[src/rtl/core_pkg.sv]
// Shared definitions for the 65c02 ALU / PSR flag path: operation codes,
// ALU sequencer states, PSR bit positions and the default ack timeout.
// ALU_BCD_EN adds the decimal-adjust state to the sequencer.
package core_pkg;

    typedef enum logic [3:0] {
        OpAdc = 4'd0,
        OpSbc = 4'd1,
        OpAnd = 4'd2,
        OpOra = 4'd3,
        OpEor = 4'd4,
        OpAsl = 4'd5,
        OpLsr = 4'd6,
        OpRol = 4'd7,
        OpRor = 4'd8,
        OpInc = 4'd9,
        OpDec = 4'd10,
        OpCmp = 4'd11,
        OpBit = 4'd12,
        OpTrb = 4'd13,
        OpTsb = 4'd14
    } alu_op_t;

    typedef enum logic [2:0] {
        StIdle,
        StCalc,
`ifdef ALU_BCD_EN
        StBcdAdj,
`endif
        StReq,
        StDone
    } alu_state_t;

    // PSR byte layout {N,V,X,B,D,I,Z,C}
    localparam int unsigned PSR_N = 7;
    localparam int unsigned PSR_V = 6;
    localparam int unsigned PSR_X = 5;
    localparam int unsigned PSR_B = 4;
    localparam int unsigned PSR_D = 3;
    localparam int unsigned PSR_I = 2;
    localparam int unsigned PSR_Z = 1;
    localparam int unsigned PSR_C = 0;

    localparam int unsigned ACK_TIMEOUT_DEF = 15;

endpackage

[src/rtl/alu_flag_unit_if.sv]
// Flag-update link between the ALU and the processor status register:
// four-phase request/ack plus the N/V/Z/C flag values.
// Identical in all builds (ALU_BCD_EN has no effect here).
interface alu_flag_unit_if;

    logic psr_update_request;
    logic ack_update_request;
    logic n_result;
    logic v_result;
    logic z_result;
    logic c_result;

    // ALU side drives request and flags
    modport master (
        output psr_update_request,
        output n_result,
        output v_result,
        output z_result,
        output c_result,
        input  ack_update_request
    );

    // PSR side consumes flags and acknowledges
    modport slave (
        input  psr_update_request,
        input  n_result,
        input  v_result,
        input  z_result,
        input  c_result,
        output ack_update_request
    );

endinterface

[src/rtl/bcd_adjust.sv]
// Combinational BCD correction of a binary ADC/SBC sum.
// Only built when ALU_BCD_EN is defined; binary-only builds have no decimal path.
`ifdef ALU_BCD_EN
module bcd_adjust (
    input  logic [7:0] bin_sum,
    input  logic       half_carry,
    input  logic       carry,
    input  logic       is_sub,
    output logic [7:0] dec_sum,
    output logic       dec_carry
);

    logic       lo_fix;
    logic       hi_fix;
    logic [7:0] adj;

    // Pick the 0x06 / 0x60 corrections and apply them in the op's direction
    always_comb begin
        if (is_sub) begin
            // Carry clear means a borrow happened out of that digit
            lo_fix    = ~half_carry;
            hi_fix    = ~carry;
            dec_carry = carry;
        end else begin
            // Comparing the whole byte against 0x99 also catches a high digit of 9
            // that overflows once the low-digit correction carries into it
            lo_fix    = (bin_sum[3:0] > 4'd9) || half_carry;
            hi_fix    = (bin_sum > 8'h99) || carry;
            dec_carry = hi_fix;
        end
        adj     = {1'b0, hi_fix, hi_fix, 1'b0, 1'b0, lo_fix, lo_fix, 1'b0};
        dec_sum = is_sub ? (bin_sum - adj) : (bin_sum + adj);
    end

endmodule
`endif

[src/rtl/alu_flag_unit.sv]
// Sequenced 8-bit ALU for the 65c02 core. Latches operands on op_start,
// computes result and N/V/Z/C, then hands the flags to the PSR over a
// four-phase request/ack handshake with an abort timeout.
// Define ALU_BCD_EN to enable decimal-mode ADC/SBC (extra BCD_ADJ cycle);
// without it d_decimal is ignored and ADC/SBC are always binary.
module alu_flag_unit
    import core_pkg::*;
#(
    parameter int unsigned ACK_TIMEOUT = ACK_TIMEOUT_DEF,
    parameter int unsigned ACK_CNT_W   = 8
) (
    input  logic            fclk,
    input  logic            rst,
    input  logic            op_start,
    input  alu_op_t         alu_op,
    input  logic [7:0]      a_in,
    input  logic [7:0]      b_in,
    input  logic [7:0]      psr_in,
    input  logic            c_carry,
    input  logic            d_decimal,
    alu_flag_unit_if.master psr_bus,
    output logic [7:0]      result,
    output logic            result_valid,
    output logic            busy,
    output logic            ack_timeout
);

    localparam logic [ACK_CNT_W-1:0] ACK_LIMIT = ACK_CNT_W'(ACK_TIMEOUT);

    // Sequencer state
    alu_state_t           state_q, state_d;
    logic [ACK_CNT_W-1:0] cnt_q, cnt_d, cnt_inc;
    logic                 req_q, req_d;
    logic                 valid_q, valid_d;
    logic                 tmo_q, tmo_d;
    logic                 busy_q;
    logic                 load_en;
    logic                 calc_en;
    logic                 ack;

    // Operands captured at op_start
    alu_op_t    op_q;
    logic [7:0] a_q, b_q;
    logic       c_in_q;
    logic       pn_q, pv_q, pz_q, pc_q;

    // Result and flag registers driven to the PSR
    logic [7:0] result_q;
    logic       n_q, v_q, z_q, c_q;

    // Binary compute
    logic [7:0] b_eff;
    logic       carry_in;
    logic [8:0] sum9;
    logic [7:0] calc_res;
    logic       calc_n, calc_v, calc_z, calc_c;
    logic       nz_from_res;

`ifdef ALU_BCD_EN
    logic       dec_q;
    logic       hc_q;
    logic [4:0] lo5;
    logic       bcd_en;
    logic [7:0] bcd_res;
    logic       bcd_c;
    logic       unused_in;

    assign unused_in = ^{psr_in[PSR_X], psr_in[PSR_B], psr_in[PSR_D], psr_in[PSR_I]};
`else
    logic       unused_in;

    assign unused_in = ^{psr_in[PSR_X], psr_in[PSR_B], psr_in[PSR_D], psr_in[PSR_I],
                         d_decimal};
`endif

    assign ack = psr_bus.ack_update_request;

    // 9-bit add with SBC/CMP folded in as A + ~B + C; per-op result and flags
    always_comb begin
        b_eff       = (op_q == OpSbc || op_q == OpCmp) ? ~b_q : b_q;
        carry_in    = (op_q == OpCmp) ? 1'b1 : c_in_q;
        sum9        = {1'b0, a_q} + {1'b0, b_eff} + {8'h00, carry_in};
        calc_res    = a_q;
        calc_n      = pn_q;
        calc_v      = pv_q;
        calc_z      = pz_q;
        calc_c      = pc_q;
        nz_from_res = 1'b0;
        case (op_q)
            OpAdc, OpSbc: begin
                calc_res    = sum9[7:0];
                calc_v      = (a_q[7] == b_eff[7]) && (sum9[7] != a_q[7]);
                calc_c      = sum9[8];
                nz_from_res = 1'b1;
            end
            OpAnd: begin
                calc_res    = a_q & b_q;
                nz_from_res = 1'b1;
            end
            OpOra: begin
                calc_res    = a_q | b_q;
                nz_from_res = 1'b1;
            end
            OpEor: begin
                calc_res    = a_q ^ b_q;
                nz_from_res = 1'b1;
            end
            OpAsl: begin
                calc_res    = {a_q[6:0], 1'b0};
                calc_c      = a_q[7];
                nz_from_res = 1'b1;
            end
            OpLsr: begin
                calc_res    = {1'b0, a_q[7:1]};
                calc_c      = a_q[0];
                nz_from_res = 1'b1;
            end
            OpRol: begin
                calc_res    = {a_q[6:0], c_in_q};
                calc_c      = a_q[7];
                nz_from_res = 1'b1;
            end
            OpRor: begin
                calc_res    = {c_in_q, a_q[7:1]};
                calc_c      = a_q[0];
                nz_from_res = 1'b1;
            end
            OpInc: begin
                calc_res    = a_q + 8'd1;
                nz_from_res = 1'b1;
            end
            OpDec: begin
                calc_res    = a_q - 8'd1;
                nz_from_res = 1'b1;
            end
            // Compare leaves the register value untouched; result echoes A
            OpCmp: begin
                calc_n = sum9[7];
                calc_z = (a_q == b_q);
                calc_c = sum9[8];
            end
            OpBit: begin
                calc_n = b_q[7];
                calc_v = b_q[6];
                calc_z = (a_q & b_q) == 8'h00;
            end
            OpTrb: begin
                calc_res = b_q & ~a_q;
                calc_z   = (a_q & b_q) == 8'h00;
            end
            OpTsb: begin
                calc_res = b_q | a_q;
                calc_z   = (a_q & b_q) == 8'h00;
            end
            default: ;
        endcase
        if (nz_from_res) begin
            calc_n = calc_res[7];
            calc_z = (calc_res == 8'h00);
        end
    end

`ifdef ALU_BCD_EN
    // Low-nibble carry for the decimal correction
    always_comb begin
        lo5 = {1'b0, a_q[3:0]} + {1'b0, b_eff[3:0]} + {4'h0, carry_in};
    end

    bcd_adjust u_bcd_adjust (
        .bin_sum    (result_q),
        .half_carry (hc_q),
        .carry      (c_q),
        .is_sub     (op_q == OpSbc),
        .dec_sum    (bcd_res),
        .dec_carry  (bcd_c)
    );
`endif

    // Next-state logic: compute, optional decimal adjust, then the ack handshake
    always_comb begin
        state_d = state_q;
        cnt_d   = cnt_q;
        cnt_inc = cnt_q + ACK_CNT_W'(1);
        req_d   = 1'b0;
        valid_d = 1'b0;
        tmo_d   = 1'b0;
        load_en = 1'b0;
        calc_en = 1'b0;
`ifdef ALU_BCD_EN
        bcd_en  = 1'b0;
`endif
        unique case (state_q)
            StIdle: begin
                if (op_start) begin
                    load_en = 1'b1;
                    state_d = StCalc;
                end
            end
            StCalc: begin
                calc_en = 1'b1;
                state_d = StReq;
                req_d   = 1'b1;
`ifdef ALU_BCD_EN
                if (dec_q && (op_q == OpAdc || op_q == OpSbc)) begin
                    state_d = StBcdAdj;
                    req_d   = 1'b0;
                end
`endif
            end
`ifdef ALU_BCD_EN
            StBcdAdj: begin
                bcd_en  = 1'b1;
                state_d = StReq;
                req_d   = 1'b1;
            end
`endif
            StReq: begin
                if (ack) begin
                    state_d = StDone;
                end else if (cnt_inc == ACK_LIMIT) begin
                    state_d = StIdle;
                    tmo_d   = 1'b1;
                end else begin
                    req_d = 1'b1;
                    cnt_d = cnt_inc;
                end
            end
            StDone: begin
                if (!ack) begin
                    state_d = StIdle;
                    valid_d = 1'b1;
                end else if (cnt_inc == ACK_LIMIT) begin
                    state_d = StIdle;
                    tmo_d   = 1'b1;
                end else begin
                    cnt_d = cnt_inc;
                end
            end
            default: state_d = StIdle;
        endcase
        // Every state starts its wait budget from zero
        if (state_d != state_q) begin
            cnt_d = '0;
        end
    end

    // Sequencer registers and registered handshake/status outputs
    always_ff @(posedge fclk or posedge rst) begin
        if (rst) begin
            state_q <= StIdle;
            cnt_q   <= '0;
            req_q   <= 1'b0;
            valid_q <= 1'b0;
            tmo_q   <= 1'b0;
            busy_q  <= 1'b0;
        end else begin
            state_q <= state_d;
            cnt_q   <= cnt_d;
            req_q   <= req_d;
            valid_q <= valid_d;
            tmo_q   <= tmo_d;
            busy_q  <= (state_d != StIdle);
        end
    end

    // Operand capture and result/flag update
    always_ff @(posedge fclk or posedge rst) begin
        if (rst) begin
            op_q     <= OpAdc;
            a_q      <= 8'h00;
            b_q      <= 8'h00;
            c_in_q   <= 1'b0;
            pn_q     <= 1'b0;
            pv_q     <= 1'b0;
            pz_q     <= 1'b0;
            pc_q     <= 1'b0;
            result_q <= 8'h00;
            n_q      <= 1'b0;
            v_q      <= 1'b0;
            z_q      <= 1'b0;
            c_q      <= 1'b0;
`ifdef ALU_BCD_EN
            dec_q    <= 1'b0;
            hc_q     <= 1'b0;
`endif
        end else begin
            if (load_en) begin
                op_q   <= alu_op;
                a_q    <= a_in;
                b_q    <= b_in;
                c_in_q <= c_carry;
                pn_q   <= psr_in[PSR_N];
                pv_q   <= psr_in[PSR_V];
                pz_q   <= psr_in[PSR_Z];
                pc_q   <= psr_in[PSR_C];
`ifdef ALU_BCD_EN
                dec_q  <= d_decimal;
`endif
            end
            if (calc_en) begin
                result_q <= calc_res;
                n_q      <= calc_n;
                v_q      <= calc_v;
                z_q      <= calc_z;
                c_q      <= calc_c;
`ifdef ALU_BCD_EN
                hc_q     <= lo5[4];
`endif
            end
`ifdef ALU_BCD_EN
            // V keeps its binary value; N and Z follow the corrected byte
            if (bcd_en) begin
                result_q <= bcd_res;
                n_q      <= bcd_res[7];
                z_q      <= (bcd_res == 8'h00);
                c_q      <= bcd_c;
            end
`endif
        end
    end

    assign psr_bus.psr_update_request = req_q;
    assign psr_bus.n_result           = n_q;
    assign psr_bus.v_result           = v_q;
    assign psr_bus.z_result           = z_q;
    assign psr_bus.c_result           = c_q;
    assign result                     = result_q;
    assign result_valid               = valid_q;
    assign busy                       = busy_q;
    assign ack_timeout                = tmo_q;

endmodule

[src/flat_wrapper.sv]
// flat-port wrapper written by rule: the top's interface ports become plain ports
module alu_flag_unit_flat import core_pkg::*;
#(
    parameter int unsigned ACK_TIMEOUT = ACK_TIMEOUT_DEF,
    parameter int unsigned ACK_CNT_W   = 8
)
  (fclk, rst, op_start, alu_op, a_in, b_in, psr_in, c_carry, d_decimal, result, result_valid, busy, ack_timeout, psr_bus_psr_update_request, psr_bus_n_result, psr_bus_v_result, psr_bus_z_result, psr_bus_c_result, psr_bus_ack_update_request);
  alu_flag_unit_if psr_bus_i ();
  input  logic fclk;
  input  logic rst;
  input  logic op_start;
  input  alu_op_t alu_op;
  input  logic [7:0] a_in;
  input  logic [7:0] b_in;
  input  logic [7:0] psr_in;
  input  logic c_carry;
  input  logic d_decimal;
  output logic [7:0] result;
  output logic result_valid;
  output logic busy;
  output logic ack_timeout;
  output wire logic [$bits(psr_bus_i.psr_update_request)-1:0] psr_bus_psr_update_request;
  output wire logic [$bits(psr_bus_i.n_result)-1:0] psr_bus_n_result;
  output wire logic [$bits(psr_bus_i.v_result)-1:0] psr_bus_v_result;
  output wire logic [$bits(psr_bus_i.z_result)-1:0] psr_bus_z_result;
  output wire logic [$bits(psr_bus_i.c_result)-1:0] psr_bus_c_result;
  input wire logic [$bits(psr_bus_i.ack_update_request)-1:0] psr_bus_ack_update_request;
  assign psr_bus_psr_update_request = psr_bus_i.psr_update_request;
  assign psr_bus_n_result = psr_bus_i.n_result;
  assign psr_bus_v_result = psr_bus_i.v_result;
  assign psr_bus_z_result = psr_bus_i.z_result;
  assign psr_bus_c_result = psr_bus_i.c_result;
  assign psr_bus_i.ack_update_request = psr_bus_ack_update_request;
  alu_flag_unit #(.ACK_TIMEOUT(ACK_TIMEOUT), .ACK_CNT_W(ACK_CNT_W)) u_core (.fclk(fclk), .rst(rst), .op_start(op_start), .alu_op(alu_op), .a_in(a_in), .b_in(b_in), .psr_in(psr_in), .c_carry(c_carry), .d_decimal(d_decimal), .psr_bus(psr_bus_i), .result(result), .result_valid(result_valid), .busy(busy), .ack_timeout(ack_timeout));
endmodule
[config.mk]
export PLATFORM = ihp-sg13g2
export DESIGN_NAME = alu_flag_unit_flat
export DESIGN_NICKNAME = d
export VERILOG_FILES = /design/src/rtl/core_pkg.sv /design/src/rtl/alu_flag_unit_if.sv /design/src/rtl/bcd_adjust.sv /design/src/rtl/alu_flag_unit.sv /design/src/flat_wrapper.sv
export SDC_FILE = /design/constraint.sdc
export NUM_CORES = 1
export LEC_CHECK = 0
export ABC_AREA = 1
export BUFFER_PORTS_ARGS = -buffer_cell sg13g2_buf_1
export CAP_MARGIN = 20
export CORE_ASPECT_RATIO = 0.5
export CORE_MARGIN = 20
export CORE_UTILIZATION = 59
export DETAILED_ROUTE_END_ITERATION = 8
export PLACE_DENSITY = 0.87
export SETUP_SLACK_MARGIN = 0.2
export SLEW_MARGIN = 25
export SYNTH_ARGS = -nofsm -noshare
export SYNTH_HDL_FRONTEND = slang
export SYNTH_SLANG_ARGS = --single-unit
[constraint.sdc]
create_clock -name fclk -period 2.5 [get_ports fclk]
set_clock_uncertainty 0.05 [all_clocks]
set_input_delay 0.375 -clock fclk [delete_from_list [all_inputs] [get_ports fclk]]
set_output_delay 0.375 -clock fclk [all_outputs]
set_load 0.01 [all_outputs]
==> run_results.csv <==
group,metric,value,unit
synth,syn_area,6370,µm²
synth,ys.flop_type,"dfrbpq_1",
sta,rsz0062_at_grt,"false",
routing,postRouteAntennaNets,0,
setup_path,cp_num_buf_inv,2,
routing,viasPerCell,5.94,
clock_network,cts.clk_slew.worst_paths,0.03,ns
setup_path,max_stage_delay,0.22,ns
place,dp.cells,541,
floorplanning,start_util,64.0,%
grt,antenna_found_initial,0,
job,cap_violations,0,
place,portBuffers,44,
grt,overflow,0,
grt,grt.total_usage,8.24,%
clock_network,cts_made_buffers,9,
clock_network,root_buffer,"buf_8",
place,finalWeightedCongestion,0.507,
layout,seq_area,2510,µm²
run_status,status,"complete, no violations",
routing,wl,12200,µm
floorplanning,row_count,18,
setup_path,cp_slowest_cell,"o21ai_1",
routing,drtPass1Iterations,4,
setup_path,path_common_cell,"nand2_2",
synth,avgSynthCellArea,13.0,µm²
sta,setup_viol,0,
power_and_ir_drop,power_leakage,0.221,µW
layout,drive_above_1_share,7.65,%
clock_network,cts_tree,"done",
layout,fillers,484,
synth,syn_inst,489,
setup_path,critical-path-top-delay-family,"simple AND/OR/NAND/NOR gates",
sta,hold_viol,0,
clock_network,clk-insertion-delay-late,0.17,ns
grt,grt_pass1_vias,3413,
setup_path,startpoint_type,"register",
clock_network,ctsHoldBuffers,0,
synth,ys_ff_latch,51,
worst_hold_path,hold_class,"register to register",
grt,grt_pass1_wl,20300,µm
layout,final_cells,562,
sta,min_period,2.10,ns
floorplanning,die_w,187,µm
routing,routed.top_layer,"Metal5",
setup_path,path_cells,"nand2_2 -> inv_2 -> nand2_2 -> buf_1 -> nand3_1 -> nand3_1 -> a21oi_2 -> o21ai_1 -> nand2_2 -> nand2_2 -> nand2_2 -> nand2_2 -> nand2_2 -> nand2_2 -> nand3_1 -> nand2_2 -> nand2b_2 -> nand3_1 -> nand2_2 -> nor2_2 -> nor2b_2 -> nor2b_2",
synth,yosys_warnings,1,
grt,grt_max_degree,9,
layout,antenna_cells,0,
floorplanning,core-area,9960,µm²
setup_path,worst-path-max-fanout,7,
sta,tightestPinTransition,0.501,ns
clock_network,h-tree-depth,3,
floorplanning,nWellTaps,0,
setup_path,crit_type,"register to register",
floorplanning,io_pins,50,
layout,multi_input_area,3350,µm²
routing,route.detailed.drc,0,
routing,wl_metal3,5680,µm
floorplanning,die_area,21200,µm²
clock_network,clk_path_buf_depth,2,
routing,drt-metal2-wl,6040,µm
routing,vias,3339,
sta,fmax,476,MHz
routing,metal4WireLength,492,µm
routing,first_iter_violations,253,
sta,fin_setup_tns,0,ns
sta,whs,0.255,ns
power_and_ir_drop,powerDensity,604,nW/µm²
setup_path,arrival,2.11,ns
routing,wl_per_cell,21.8,µm
sta,relSlewSlack,80.0,%
power_and_ir_drop,max-vdd-ir-drop,0.0102,V
synth,synth_nets,523,
sta,drv_fanout,0,
setup_path,crit_path_end_kind,"register",
synth,yosysSeqAreaShare,39.2,%
place,dp_hpwl,9910,µm
sta,period_share,84.1,%
synth,yosysUniqueCellTypes,31,
setup_path,crit_required,2.51,ns
layout,syn_to_final_growth,10.4,%
layout,nets,593,
clock_network,cts.sinks,51,
floorplanning,die_h,113,µm
sta,slew_violations,0,
==> path summary, 6_finish.rpt <==
path | from | endpoint | slack [ns] | cells past startpoint
setup / recovery | u_core.op_q[1]$_DFFE_PP0P_ | u_core.psr_bus.z_result$_DFFE_PP0P_ | 0.40 | 22
hold / removal | u_core.psr_bus.c_result$_DFFE_PP0P_ | u_core.psr_bus.c_result$_DFFE_PP0P_ | 0.25 | 2
hold reg to reg | u_core.psr_bus.c_result$_DFFE_PP0P_ | u_core.psr_bus.c_result$_DFFE_PP0P_ | 0.25 | 2
max in group asynchronous | rst | u_core.result[1]$_DFFE_PP0P_ | 1.38 | 4
min in group asynchronous | rst | u_core.cnt_q[0]$_DFFE_PP0P_ | 0.49 | 2
setup reg to reg | u_core.op_q[1]$_DFFE_PP0P_ | u_core.psr_bus.z_result$_DFFE_PP0P_ | 0.40 | 22
==> logic make-up after synthesis <==
kind of cell / count (synthesis) / share of synthesized area, %
AND/OR/NAND/NOR: 227 / 30.0
multiplexers: 11 / 3.13
XOR/XNOR: 25 / 5.69
AO/OA/AOI/OAI: 88 / 13.6
buffers and inverters: 87 / 8.34
flip-flops: 51 / 39.2
==> synthesized netlist by cell type (3+ instances only) <==
cell type	instances	area, µm²
nor2_1	63	457
and2_1	5	45.4
nand4_1	8	87.1
a22oi_1	15	163
nand2_1	65	472
a21oi_2	3	43.5
nand2b_1	10	90.7
nor4_1	3	32.7
nand2_2	13	142
a221oi_1	3	43.5
a21o_1	3	38.1
xnor2_1	18	261
o21ai_1	20	181
nor2_2	5	54.4
inv_1	66	359
nor2b_1	5	45.4
nand3_1	29	263
nor3_1	13	118
a21oi_1	44	399
buf_1	17	123
mux2_1	11	200
dfrbpq_1	51	2500
xor2_1	7	102
==> registers in the layout, summed over array words and instances, names as in the netlist, 2 cells and up <==
name and flops:
u_core.result 8, u_core.state_q 2, u_core.b_q 8, u_core.a_q 8, u_core.cnt_q 8, u_core.op_q 4
==> worst register-to-register path: cells and delay by family, from the launching register on <==
kind / cells / stage delay, ns
AND/OR/NAND/NOR: 18 / 1.26
AO/OA/AOI/OAI: 2 / 0.31
flip-flops: 1 / 0.21
buffers and inverters: 2 / 0.16
==> per-stage QoR <==
stage | power, µW | worst slack, ns | instance area (µm²) | util [%]
floorplan | 3260 | 0.624 | 6370 | -
global placement | 3650 | 0.327 | 6740 | 67.6
detailed placement | 3710 | 0.246 | 6740 | 67.6
CTS | 4200 | 0.229 | 6970 | 70.0
global route | 4550 | 0.187 | 7040 | 70.7
finish | 4250 | 0.398 | 7040 | 70.7
==> cells in the final DEF, fill, tap and decap left out, drive strengths merged <==
cell and n:
nor2b 7, a21o 3, a22oi 15, nand2b 11
a221oi 3, mux2 11, a21oi 47, nor4 3
and2 5, o21ai 20, buf 86, dfrbpq 51
and3 2, nor3 13, nand2 78, xnor2 18
nand3 29, nor2 68, and4 1, xor2 7
nand4 8, inv 74, nand3b 2
==> routing by layer <==
metal   global-route usage, %  vias up
Metal4                  0.109        3
Metal2                   19.9     1461
Metal1                      -     1775
Metal3                   13.7      100
Metal5                      0        -
==> where the power goes <==
part	internal [µW]	switching [µW]
sequential	1560	178
combinational	787	1250
clock	271	210
total	2620	1640
==> area by class of cell <==
cell class,instances,area share [%]
sequential,51,35.6
timing repair buffer,77,7.99
inverter,69,5.46
multi-input combinational,351,47.6
clock buffer,9,3.02
clock inverter,5,0.387
==> what timing repair did <==
| action | in CTS | in global routing |
|---|---|---|
| setup buffers | 0 | 7 |
| gates resized for setup | 0 | 5 |
| endpoints found under the setup margin | 0 | 6 |
Note: power is estimated with default switching activity, not from simulation.
